[src/rtl/gate_jump_ctrl.sv]
// -----------------------------------------------------------------------------
// gate_jump_ctrl
// Decides when the frog teleports between gate A and gate B.
//
// Collision pulses are latched over a video frame and evaluated once per frame
// at startOfFrame. A jump produces a one-cycle jump_req strobe. The jump is
// followed by a cooldown of COOLDOWN_FRAMES frames. After that, the controller
// waits until the frog has spent a full frame clear of both gates. This stops
// the frog from bouncing straight back through the other gate.
//
// Ports:
//   CLK          system clock
//   RESET        asynchronous reset, active-high
//   startOfFrame one-cycle pulse per video frame
//   enable       game running; only gates new IDLE->JUMP decisions
//   collision_A  frog overlaps gate A (pulse or level, any cycle)
//   collision_B  frog overlaps gate B
//   control      destination gate select (0 = gate A, 1 = gate B), held
//   jump_req     one-cycle strobe to load the muxed jump coordinates
//   busy         high whenever the controller is not IDLE
//   jump_count   jumps taken since reset, saturating
// -----------------------------------------------------------------------------
module gate_jump_ctrl #(
    parameter int COOLDOWN_FRAMES = 30,
    parameter int CNT_W           = 8
) (
    input  logic             CLK,
    input  logic             RESET,
    input  logic             startOfFrame,
    input  logic             enable,
    input  logic             collision_A,
    input  logic             collision_B,
    output logic             control,
    output logic             jump_req,
    output logic             busy,
    output logic [CNT_W-1:0] jump_count
);

    typedef enum logic [1:0] {
        IDLE       = 2'd0,
        JUMP       = 2'd1,
        COOLDOWN   = 2'd2,
        WAIT_CLEAR = 2'd3
    } state_t;

    localparam logic [CNT_W-1:0] CNT_MAX       = {CNT_W{1'b1}};
    localparam logic [CNT_W-1:0] CNT_ONE       = CNT_W'(1);
    localparam logic [CNT_W-1:0] COOLDOWN_LOAD = CNT_W'(COOLDOWN_FRAMES);

    state_t           state_r, state_s;
    logic             hit_a_r, hit_b_r;
    logic [CNT_W-1:0] cnt_r, cnt_s;
    logic             control_r, control_s;
    logic             jump_req_r, jump_req_s;
    logic             busy_r, busy_s;
    logic [CNT_W-1:0] jump_count_r, jump_count_s;

    // Per-frame collision latches. A collision seen in the SOF cycle itself
    // is dropped, so each SOF decision sees only the frame that just ended.
    always_ff @(posedge CLK or posedge RESET) begin
        if (RESET) begin
            hit_a_r <= 1'b0;
            hit_b_r <= 1'b0;
        end else if (startOfFrame) begin
            hit_a_r <= 1'b0;
            hit_b_r <= 1'b0;
        end else begin
            hit_a_r <= hit_a_r | collision_A;
            hit_b_r <= hit_b_r | collision_B;
        end
    end

    // Next-state logic and next values for the registered outputs.
    always_comb begin
        state_s      = state_r;
        cnt_s        = cnt_r;
        control_s    = control_r;
        jump_req_s   = 1'b0;
        jump_count_s = jump_count_r;

        case (state_r)
            IDLE: begin
                // Gate A has priority when both gates were touched.
                // jump_req and jump_count are updated on the edge that enters
                // JUMP, so they are both visible during the JUMP cycle.
                if (startOfFrame && enable && (hit_a_r || hit_b_r)) begin
                    state_s    = JUMP;
                    control_s  = hit_a_r;
                    jump_req_s = 1'b1;
                    if (jump_count_r != CNT_MAX) begin
                        jump_count_s = jump_count_r + CNT_ONE;
                    end else begin
                        jump_count_s = jump_count_r;
                    end
                end else begin
                    state_s = IDLE;
                end
            end
            JUMP: begin
                state_s = COOLDOWN;
                cnt_s   = COOLDOWN_LOAD;
            end
            COOLDOWN: begin
                if (startOfFrame) begin
                    if (cnt_r == CNT_ONE) begin
                        state_s = WAIT_CLEAR;
                    end else begin
                        cnt_s = cnt_r - CNT_ONE;
                    end
                end else begin
                    state_s = COOLDOWN;
                end
            end
            WAIT_CLEAR: begin
                if (startOfFrame && !hit_a_r && !hit_b_r) begin
                    state_s = IDLE;
                end else begin
                    state_s = WAIT_CLEAR;
                end
            end
            default: begin
                state_s = IDLE;
            end
        endcase

        busy_s = (state_s != IDLE);
    end

    // State, cooldown counter and registered outputs.
    always_ff @(posedge CLK or posedge RESET) begin
        if (RESET) begin
            state_r      <= IDLE;
            cnt_r        <= '0;
            control_r    <= 1'b0;
            jump_req_r   <= 1'b0;
            busy_r       <= 1'b0;
            jump_count_r <= '0;
        end else begin
            state_r      <= state_s;
            cnt_r        <= cnt_s;
            control_r    <= control_s;
            jump_req_r   <= jump_req_s;
            busy_r       <= busy_s;
            jump_count_r <= jump_count_s;
        end
    end

    assign control    = control_r;
    assign jump_req   = jump_req_r;
    assign busy       = busy_r;
    assign jump_count = jump_count_r;

endmodule

[config.mk]
export PLATFORM = asap7
export DESIGN_NAME = gate_jump_ctrl
export DESIGN_NICKNAME = d
export VERILOG_FILES = /design/src/rtl/gate_jump_ctrl.sv
export SDC_FILE = /design/constraint.sdc
export NUM_CORES = 1
export LEC_CHECK = 0
export BUFFER_PORTS_ARGS = -buffer_cell BUFx2_ASAP7_75t_R
export CAP_MARGIN = 25
export CELL_PAD_IN_SITES_DETAIL_PLACEMENT = 0
export CELL_PAD_IN_SITES_GLOBAL_PLACEMENT = 1
export CORE_MARGIN = 2.5
export CORE_UTILIZATION = 45
export CORNER = TC
export DETAILED_ROUTE_END_ITERATION = 10
export GPL_TIMING_DRIVEN = 0
export MAX_ROUTING_LAYER = M5
export PLACE_DENSITY_LB_ADDON = 0.1
export SYNTH_ARGS = -nofsm -noshare
export SYNTH_HDL_FRONTEND = slang
export SYNTH_SLANG_ARGS = --single-unit
[constraint.sdc]
# times in ps, capacitances in fF
create_clock -name CLK -period 360 [get_ports CLK]
set_clock_uncertainty 15 [all_clocks]
set_input_delay 54 -clock CLK [delete_from_list [all_inputs] [get_ports CLK]]
set_output_delay 54 -clock CLK [all_outputs]
set_load 10 [all_outputs]
[Word-level counts from Yosys, hierarchy flattened]
Index checks and enable logic that the tools add are counted.
W data, S select, Z words.
Storage, ports and cells
  flip-flop bits (word level): 23
  bits of input ports: 6
Operators by class
  add/subtract/negate cells: 2
  equality and inequality tests: 7
  multiplexer cells: 12
  bitwise logic cells: 2
  reductions and logical operators: 13
Operators with widths (count)
  $mux W8: 2
  $pmux W8 S2: 1
  $add A8 B1 Y8 const B: 1
  $eq A8 B1 Y1 const B: 1
  $ne A8 B8 Y1 const B: 1
  $pmux W2 S4: 1
  $sub A8 B1 Y8 const B: 1
  $mux W2: 3
  $reduce_and A3 Y1: 2
  $mux W1: 5
  $eq A2 B2 Y1 const B: 2
  $logic_and A1 B1 Y1: 4
  $ne A2 B2 Y1 const B: 2
  $reduce_bool A2 Y1: 2
  $eq A2 B1 Y1 const B: 1
  $logic_not A1 Y1: 2
  $logic_not A2 Y1: 1
  $or A1 B1 Y1: 2
  $reduce_and A2 Y1: 1
  $logic_or A1 B1 Y1: 1

[Longest topological paths before layout]
Gate-level depths: netlist of the first run.
  depth in word-level cells: 6
  depth in mapped cells: 5

[Least setup slack after synthesis of the first run]
Ideal clock, no wire load.
  kind: register -> register
  from: register jump_count_r[0] (netlist: jump_count[0])
  to: register jump_count_r[6] (netlist: jump_count[6])
  setup time: 8.8 ps
  arrival: 240.7 ps
  required time: 336.2 ps
  setup slack: 95.5 ps
  cell stages (with the launch flop): 5
  path buffers: 0
  period minus slack after synthesis: 264.5 ps
  path through: DFFASRHQNx1 OR5x1 OR5x1 OR4x1 OA21x2
Between the ends
  longest elaborated chain between the ends: 2
  elaborated cells between the ends (all ways): 3
Ends and longest elaborated chain
  start: declaration: RTL line 56  | logic [CNT_W-1:0] jump_count_r, jump_count_s;
  start signal: assignment: RTL line 144  | jump_count_r <= jump_count_s;
  branches (longest 2 deep; another with $add A8 B1 Y8)
Several ways; the timed one is not identified.
A chain may end at the register's enable or synchronous reset.

[Worst setup path in the final report of the first run]
Same ends and word-level chain as after synthesis.

==> impl_metrics.json, run 1 <==
{
  "synth_top_area_share_pct": 52.00,
  "rows": 21,
  "tritoncts": "built",
  "fmax_ghz": 3.568,
  "min_period_ps": 280.3,
  "dp_hpwl_um": 228.2,
  "grt_setup_unrepaired": "false",
  "syn_avg_cell_area_um2": 0.1524,
  "cp-end-kind": "register",
  "clockBufferDepth": 2,
  "cp_slowest_cell": "DFFASRHQNx1",
  "hold_viol": 0,
  "place_congestion": 0.5035,
  "grt_pass1_vias": 996,
  "globalRouteOverflowTotal": 0,
  "crit_top_cell": "OR5x1",
  "synth.distinct_cells": 24,
  "reg2reg_depth": 4,
  "drt-pass1-iter-count": 4,
  "hold_path.class": "in -> reg",
  "fillCellCount": 185,
  "drt_wl_total_um": 294,
  "ys_seq_area_share_pct": 52.00,
  "vias": 1148,
  "dieArea_um2": 123.3,
  "ys.warnings.count": 1,
  "ys.flop_type": "DFFASRHQNx1",
  "drtAntennaViolNets": 0,
  "ys_top_cells_by_count": "DFFASRHQNx1, INVx1, NAND2x1, AND2x2, XNOR2x2",
  "core_area_um2": 34.29,
  "cp_cell_sequence": "OR5x1, OR5x1, NOR2x1, OA21x2",
  "regToRegStartpoint": "jump_count[0]",
  "cts_root_buf": "BUFx2",
  "drv_cap": 0,
  "grt_pass1_wl_um": 471,
  "crit_arrival_ps": 304,
  "via_per_inst": 5.827,
  "relSlewSlack_pct": 39.62,
  "status": "completed",
  "synth_top_area_cell": "DFFASRHQNx1",
  "syn_inst": 110,
  "leakage_nw": 13.39,
  "irDropWorstVdd_mv": 3.715,
  "hold_path_startpoint": "startOfFrame",
  "drive_gt1_share_pct": 31.61,
  "use_m3_pct": 5.885,
  "synthTopCellsByArea": "DFFASRHQNx1, XNOR2x2, INVx1",
  "cts.repair.resized": 0,
  "r2r_slack_ps": 80,
  "power_mw": 0.2903,
  "area_delta_synth_final_pct": 23.04,
  "grt_max_degree": 24,
  "maxSlewViolCount": 0,
  "start_util_pct": 48.89,
  "clkSinkCount": 23,
  "min_to": "hit_b_r",
  "drt_iter0_drc": 34,
  "synth_most_common_cell": "DFFASRHQNx1",
  "n_antenna_cell": 0,
  "fp.dieH_um": 11.10,
  "clkTransAtPathRegs_ps": 40,
  "cp_data_required_time_ps": 383,
  "setup-violations-final": 0,
  "wl_per_cell_um": 1.492,
  "ys_ff_latch": 23,
  "dieWidth_um": 11.10,
  "h-tree-depth": 1,
  "critPathKind": "reg -> reg",
  "holdPathStages": 3,
  "grtUsagem2_pct": 6.266,
  "io-pin-count": 17,
  "max_stage_delay_ps": 89,
  "grt_most_used_layer": "M2",
  "critPathMaxFanout": 7,
  "m4_usage_pct": 1.339,
  "path_buf_inv": 0,
  "postCtsSetupBuffers": 0,
  "period_share_pct": 77.85,
  "critical-path-top-delay-family": "simple AND/OR/NAND/NOR gates",
  "async_flop_share_pct": 100.0,
  "syn_area_um2": 16.77,
  "post-route-drc-count": 0,
  "startpoint_type": "register",
  "tightest_slew_ps": 193.2,
  "port_buffers": 16,
  "grt_use_total_pct": 3.855,
  "r2r-end": "jump_count[6]",
  "clock_latency_ps": 49,
  "ctsHoldBuffers": 1,
  "cts_made_buffers": 3,
  "tns_ps": 0,
  "fin_nets": 162,
  "power_density_nw_per_um2": 14070
}
[cell families (layout without fill, tap and decap cells)]
kind of cell | count (synthesis) | count (layout) | share of synthesized area (%)
AND/OR/NAND/NOR | 43 | 43 | 24.17
flip-flops | 23 | 23 | 52.00
buffers and inverters | 20 | 43 | 5.391
AO/OA/AOI/OAI | 13 | 13 | 8.522
XOR/XNOR | 10 | 10 | 9.652
other | 1 | 23 | 0.2609
[placed cells by master (no fill, tap or decap)]
cell type / netlist / layout
OA21x2: 4 / 4
DFFASRHQNx1: 23 / 23
INVx2: 2 / 2
NAND2x1: 8 / 8
AND2x2: 7 / 7
AND4x1: 4 / 4
AND5x1: 2 / 2
AO221x1: 1 / 1
OR5x1: 3 / 3
INVx1: 18 / 18
BUFx2: 0 / 23
TIEHIx1: 1 / 23
OAI21x1: 1 / 1
OR4x1: 4 / 4
OA211x2: 1 / 1
OR4x2: 1 / 1
XOR2x2: 3 / 3
OR3x1: 4 / 4
AO21x1: 2 / 2
AND3x1: 5 / 5
XNOR2x1: 1 / 1
OR2x2: 2 / 2
NOR2x1: 3 / 3
AOI21x1: 4 / 4
XNOR2x2: 6 / 6
[routing by layer]
metal  part of all wire, %  vias to the layer above  wire [um]
M2                      40                      646        117
M3                      49                       56        145
M5                     2.7                        0          8
M6                       0                        0          0
M7                       0                        -          0
M4                     7.5                       14         22
M1                       -                      432          -
[worst register-to-register path: stages (launching register included)]
cell and delay (ps):
DFFASRHQNx1 89, OR5x1 56, OR5x1 59, NOR2x1 24, OA21x2 27
[per-stage QoR]
| step | instances | worst slack, ps | hold slack, ps | util (%) | cell area [um^2] |
|---|---|---|---|---|---|
| 5_1_grt | 197 | 72.37 | 11.39 | 60.16 | 20.63 |
| 4_1_cts | 195 | 80.31 | 1.582 | 59.74 | 20.48 |
| 2_1_floorplan | 132 | 95.49 | 33.61 | - | 17.73 |
| 3_3_place_gp | 190 | 84.68 | 45.81 | 58.67 | 20.12 |
| 6_report | 197 | 79.73 | 12.45 | 60.16 | 20.63 |
| 3_5_place_dp | 190 | 84.64 | 45.99 | 58.67 | 20.12 |
[area by class of cell]
cell class / count / area [um^2] / share of cell area, %
Timing Repair Buffer: 19 / 1.385 / 6.714
Sequential cell: 23 / 8.719 / 42.26
Inverter: 20 / 0.9040 / 4.382
Multi-Input combinational cell: 66 / 7.100 / 34.42
Clock buffer: 4 / 0.2916 / 1.413
Tap cell: 42 / 1.225 / 5.936
Tie cell: 23 / 1.006 / 4.876
[worst max-delay path by stage]
stage / start / to / slack (ps) / depth (start not counted)
2_1_floorplan: jump_count[0] / jump_count[6] / 95 / 4
3_3_place_gp: jump_count[0] / jump_count[6] / 85 / 4
3_5_place_dp: jump_count[0] / jump_count[6] / 85 / 4
4_1_cts: jump_count[0] / jump_count[6] / 80 / 4
5_1_grt: jump_count[0] / jump_count[6] / 72 / 4
6_report: jump_count[0] / jump_count[6] / 80 / 4
[sequential cells by signal, summed over array words and instances (netlist names)]
register,flops
busy,1
jump_count,8
hit_a_r,1
hit_b_r,1
jump_req,1
cnt_r,8
state_r,2
control,1
[power breakdown]
| group | switching [mW] | internal (mW) |
|---|---|---|
| clock | 0.0223 | 0.0114 |
| sequential | 0.0270 | 0.0992 |
| combinational | 0.0752 | 0.0552 |
Power figures use the tool's default switching activity.
==> inputs of run 2 (changes only) <==
--- a/config.mk
+++ b/config.mk
@@ -10,7 +10,7 @@
 export CELL_PAD_IN_SITES_DETAIL_PLACEMENT = 0
 export CELL_PAD_IN_SITES_GLOBAL_PLACEMENT = 1
 export CORE_MARGIN = 2.5
-export CORE_UTILIZATION = 45
+export CORE_UTILIZATION = 41
 export CORNER = TC
 export DETAILED_ROUTE_END_ITERATION = 10
 export GPL_TIMING_DRIVEN = 0
==> constraint.sdc (replaced) <==
# times in ps, capacitances in fF
create_clock -name CLK -period 230 [get_ports CLK]
set_clock_uncertainty 15 [all_clocks]
set_input_delay 34.5 -clock CLK [delete_from_list [all_inputs] [get_ports CLK]]
set_output_delay 34.5 -clock CLK [all_outputs]
set_load 10 [all_outputs]
==> run 2 against run 1 <==
Net effect: the flow now finishes with violations (setup timing); via count up 6.8%; clock power up 59%; first-iteration DRC count down 71%; flip-flop and latch count unchanged; combinational power up 140%; critical path type unchanged.
==> impl_metrics.json, run 2 (synthesis results as in run 1) <==
{
  "cp_slowest_cell": "DFFASRHQNx1",
  "setup-violations-final": 14,
  "place_area_um2": 20.18,
  "clkTransAtPathRegs_ps": 38,
  "via_per_inst": 5.284,
  "io-pin-count": 17,
  "grt_max_degree": 24,
  "cts_made_buffers": 3,
  "post-route-drc-count": 0,
  "fp.dieH_um": 11.39,
  "clkSinkCount": 23,
  "whs_ps": 10.89,
  "drv_cap": 0,
  "core_area_um2": 37.53,
  "path_buf_inv": 0,
  "drt-pass1-iter-count": 3,
  "rows": 22,
  "grt_setup_unrepaired": "true",
  "critPathKind": "reg -> reg",
  "critical-path-top-delay-family": "simple AND/OR/NAND/NOR gates",
  "irDropWorstVdd_mv": 6.421,
  "relSlewSlack_pct": 38.69,
  "tightest_slew_ps": 196.2,
  "startpoint_type": "register",
  "drive_gt1_share_pct": 47.87,
  "dp_hpwl_um": 222.4,
  "cp_cell_sequence": "OR5x1, OR5x1, NOR2x1, OA21x2",
  "port_buffers": 16,
  "crit_top_cell": "OR5x1",
  "final_common_cell": "BUFx3",
  "n_antenna_cell": 0,
  "globalRouteOverflowTotal": 0,
  "final_cell_mix": "BUFx3, DFFASRHQNx1, TIEHIx1",
  "grt_pass1_wl_um": 514,
  "drt_wl_total_um": 331,
  "fmax_ghz": 3.938,
  "final_area_um2": 24.58,
  "wl_m4_um": 31,
  "grtUsagem2_pct": 6.518,
  "min_period_ps": 253.9,
  "cp_data_required_time_ps": 253,
  "drt_iter0_drc": 10,
  "vias": 1226,
  "grt_most_used_layer": "M2",
  "grt_use_total_pct": 4.089,
  "m3_length_um": 156,
  "seq_area_um2": 8.719,
  "maxSlewViolCount": 0,
  "period_share_pct": 110.4,
  "drtAntennaViolNets": 0,
  "cts_root_buf": "BUFx2",
  "hold_viol": 0,
  "fin_nets": 195,
  "failed_checks": "setup timing",
  "clockBufferDepth": 2,
  "hold_path.class": "in -> reg",
  "dieWidth_um": 11.39,
  "multiInputGateArea_um2": 7.523,
  "start_util_pct": 44.68,
  "tritoncts": "built",
  "h-tree-depth": 1,
  "wirelength_m2_um": 135,
  "status": "finished with violations",
  "grt_pass1_vias": 1155,
  "max_stage_delay_ps": 70,
  "crit_arrival_ps": 277,
  "critPathMaxFanout": 3,
  "m4_usage_pct": 1.810,
  "power_density_nw_per_um2": 22130,
  "dieArea_um2": 129.8,
  "use_m3_pct": 6.004,
  "place_ws_ps": -45.48,
  "clock_latency_ps": 49,
  "area_delta_synth_final_pct": 46.61,
  "tns_ps": -137.7,
  "wl_per_cell_um": 1.427,
  "worst_slack_ps": -23.92,
  "leakage_nw": 19.75,
  "cp-end-kind": "register",
  "fillCellCount": 227,
  "place_congestion": 0.5153
}
==> run 2: cell types whose count changed in the layout (fill, tap and decap cells not counted), sizes merged <==
cell  change
BUF      +33
==> run 2: repair_timing <==
action | in CTS | in global routing
setup buffers | 17 | 13
resized for setup | 20 | 12
pin swaps | 11 | 14
cloned | 0 | 0
hold buffers | 6 | 0
endpoints found under the hold margin | 2 | 0
endpoints found under the setup margin | 20 | 23
==> run 2: report_power, final <==
group          total, mW  switching, mW  internal (mW)
registers          0.184         0.0288          0.155
logic              0.307          0.154          0.153
clock network     0.0535         0.0357         0.0178
==> run 2: stage by stage <==
step	std cells	util, %	power (mW)
final	232	65.50	0.5439
after global routing	232	65.50	0.5615
after CTS	219	61.19	0.5189
after detailed placement	192	53.77	0.4059
after global placement	192	53.77	0.4032
after floorplan	132	-	0.3712
==> run 2: worst paths after layout <==
kind | start | endpoint | slack [ps] | cells after the start
max | jump_count[4] | jump_count[6] | -24 | 4
min in group asynchronous | RESET | cnt_r[4] | 13 | 2
min reg2reg | control | control | 54 | 2
max reg2reg | jump_count[4] | jump_count[6] | -24 | 4
min | startOfFrame | hit_b_r | 11 | 4
max in group asynchronous | RESET | hit_a_r | 153 | 2
==> run 2: layout make-up <==
type | count | share of cell area (%)
clock buffers | 4 | 1.186
inverters | 20 | 4.270
multi-input cells | 66 | 30.60
flip-flops and latches | 23 | 35.47
well taps | 44 | 5.219
tie cells | 23 | 4.093
repair buffers | 52 | 19.16
==> run 2: tightest hold or removal path, cell delays in order <==
cell and delay (ps):
BUFx2 13, BUFx2 20, BUFx2 21, AOI21x1 8
==> run 2: per-layer routing <==
layer,vias to the layer above,share of wire [%]
M7,-,0
M6,0,0
M5,0,2.1
M4,9,9.4
M3,37,47
M2,682,41
M1,498,-
==> inputs of run 3 (changes only) <==
--- a/config.mk
+++ b/config.mk
@@ -10,8 +10,9 @@
 export CELL_PAD_IN_SITES_DETAIL_PLACEMENT = 0
 export CELL_PAD_IN_SITES_GLOBAL_PLACEMENT = 1
 export CORE_MARGIN = 2.5
-export CORE_UTILIZATION = 41
+export CORE_UTILIZATION = 45
 export CORNER = TC
+export CTS_BUF_LIST = BUFx4_ASAP7_75t_R
 export DETAILED_ROUTE_END_ITERATION = 10
 export GPL_TIMING_DRIVEN = 0
 export MAX_ROUTING_LAYER = M5
==> constraint.sdc (replaced) <==
# times in ps, capacitances in fF
create_clock -name CLK -period 256 [get_ports CLK]
set_clock_uncertainty 15 [all_clocks]
set_input_delay 38.4 -clock CLK [delete_from_list [all_inputs] [get_ports CLK]]
set_output_delay 38.4 -clock CLK [all_outputs]
set_load 10 [all_outputs]
==> run 3 against run 2 <==
Net effect: the run now ends clean; utilization is 2.6 points lower; die area is 5.0% lower; non-clock buffer count is 24 lower; first-iteration DRC count is 30% higher; fmax is 0.71% lower; setup slack better by 24 ps; via count is 5.0% lower; clock power is 12% higher; register-to-register slack better by 24 ps; final area is 12% lower; critical path type unchanged.
==> impl_metrics.json, run 3 (synthesis results as in run 1) <==
{
  "status": "completed",
  "drive_gt1_share_pct": 35.98,
  "maxSlewViolCount": 0,
  "cp_data_required_time_ps": 293,
  "globalRouteOverflowTotal": 0,
  "clock_latency_ps": 53,
  "port_buffers": 16,
  "h-tree-depth": 1,
  "area_delta_synth_final_pct": 28.61,
  "hold_path_startpoint": "collision_B",
  "min_period_ps": 255.7,
  "wl_per_cell_um": 1.451,
  "drt_wl_total_um": 299,
  "fp.dieH_um": 11.10,
  "leakage_nw": 14.97,
  "startpoint_type": "register",
  "power_density_nw_per_um2": 20300,
  "n_antenna_cell": 0,
  "drt_iter0_drc": 13,
  "worst_slack_ps": 0.2580,
  "rows": 21,
  "irDropWorstVdd_mv": 5.179,
  "place_congestion": 0.5082,
  "grt_pass1_wl_um": 477,
  "multiInputGateArea_um2": 7.115,
  "hold_path.class": "in -> reg",
  "setup.worst_path.start": "jump_count[1]",
  "seq_area_um2": 8.719,
  "post-route-drc-count": 0,
  "io-pin-count": 17,
  "relSlewSlack_pct": 39.15,
  "hold_viol": 0,
  "critPathKind": "reg -> reg",
  "period_share_pct": 99.90,
  "clockBufferDepth": 2,
  "dieWidth_um": 11.10,
  "cts_root_buf": "BUFx4",
  "tritoncts": "built",
  "dieArea_um2": 123.3,
  "critPathMaxFanout": 4,
  "start_util_pct": 48.89,
  "clkTransAtPathRegs_ps": 25,
  "crit_arrival_ps": 293,
  "grt_max_degree": 24,
  "drtAntennaViolNets": 0,
  "dp_hpwl_um": 218.8,
  "final_cell_mix": "DFFASRHQNx1, TIEHIx1, INVx1, BUFx2, BUFx3",
  "fmax_ghz": 3.910,
  "setup-violations-final": 0,
  "tightest_slew_ps": 194.7,
  "core_area_um2": 34.29,
  "fillCellCount": 199,
  "cts_made_buffers": 3,
  "grt_setup_unrepaired": "true",
  "drt-pass1-iter-count": 3,
  "place_ws_ps": -19.52,
  "grt_pass1_vias": 1071,
  "drv_cap": 0,
  "power_mw": 0.4378,
  "grt_use_total_pct": 3.944,
  "clkSinkCount": 23,
  "via_per_inst": 5.655,
  "regToRegStartpoint": "jump_count[1]",
  "cp-end-kind": "register",
  "fin_nets": 171,
  "vias": 1165
}
## run 3: layout make-up
cell class	count	share of cell area [%]
clock buffer	4	1.893
inverter	20	4.192
multi-input combinational	66	33.00
sequential	23	40.43
tap	42	5.680
tie	23	4.665
timing repair buffer	28	10.14
## run 3: routing by layer
layer	vias up	global-route usage (%)	wire (um)
M7	-	-	0
M6	0	-	0
M5	0	1.133	9
M4	13	1.339	25
M3	56	5.786	147
M2	646	6.499	116
M1	450	-	-
## run 3: final timing paths
check                                end  slack (ps)  cells past startpoint
max                        jump_count[6]         0.3                      4
max reg2reg                jump_count[6]         0.3                      4
min reg2reg                      control          57                      2
min in group asynchronous       cnt_r[4]          14                      2
max in group asynchronous       cnt_r[7]         178                      2
min                              hit_b_r           2                      4
## run 3: what timing repair did
action | CTS | global route
endpoints found under the hold margin | 2 | 0
endpoints found under the setup margin | 7 | 5
setup buffers | 7 | 1
hold buffers | 4 | 0
pin swaps | 2 | 0
resized for setup | 1 | 2
## run 3: worst max-delay path, cell delays in order, from the launching register on
cell and delay (ps):
DFFASRHQNx1 71, OR5x1 54, OR5x1 54, OR4x1 41, OA21x2 19
## run 3: power by group
group | switching (mW) | total (mW) | internal [mW]
logic | 0.117 | 0.209 | 0.0916
clock network | 0.0316 | 0.0598 | 0.0282
registers | 0.0295 | 0.169 | 0.140
total | 0.178 | 0.438 | 0.260
## run 3: metrics by stage
| step | setup TNS (ps) | hold slack (ps) | instances | instance area, um^2 | utilization, % |
|---|---|---|---|---|---|
| 3_3_place_gp | -99.14 | 43.22 | 190 | 20.12 | 58.67 |
| 6_report | 0 | 1.663 | 206 | 21.56 | 62.88 |
| 2_1_floorplan | -18.62 | 18.01 | 132 | 17.73 | - |
| 5_1_grt | -7.926 | 1.009 | 206 | 21.56 | 62.88 |
| 4_1_cts | -1.862 | 1.687 | 205 | 21.45 | 62.54 |
| 3_5_place_dp | -98.96 | 43.95 | 190 | 20.12 | 58.67 |
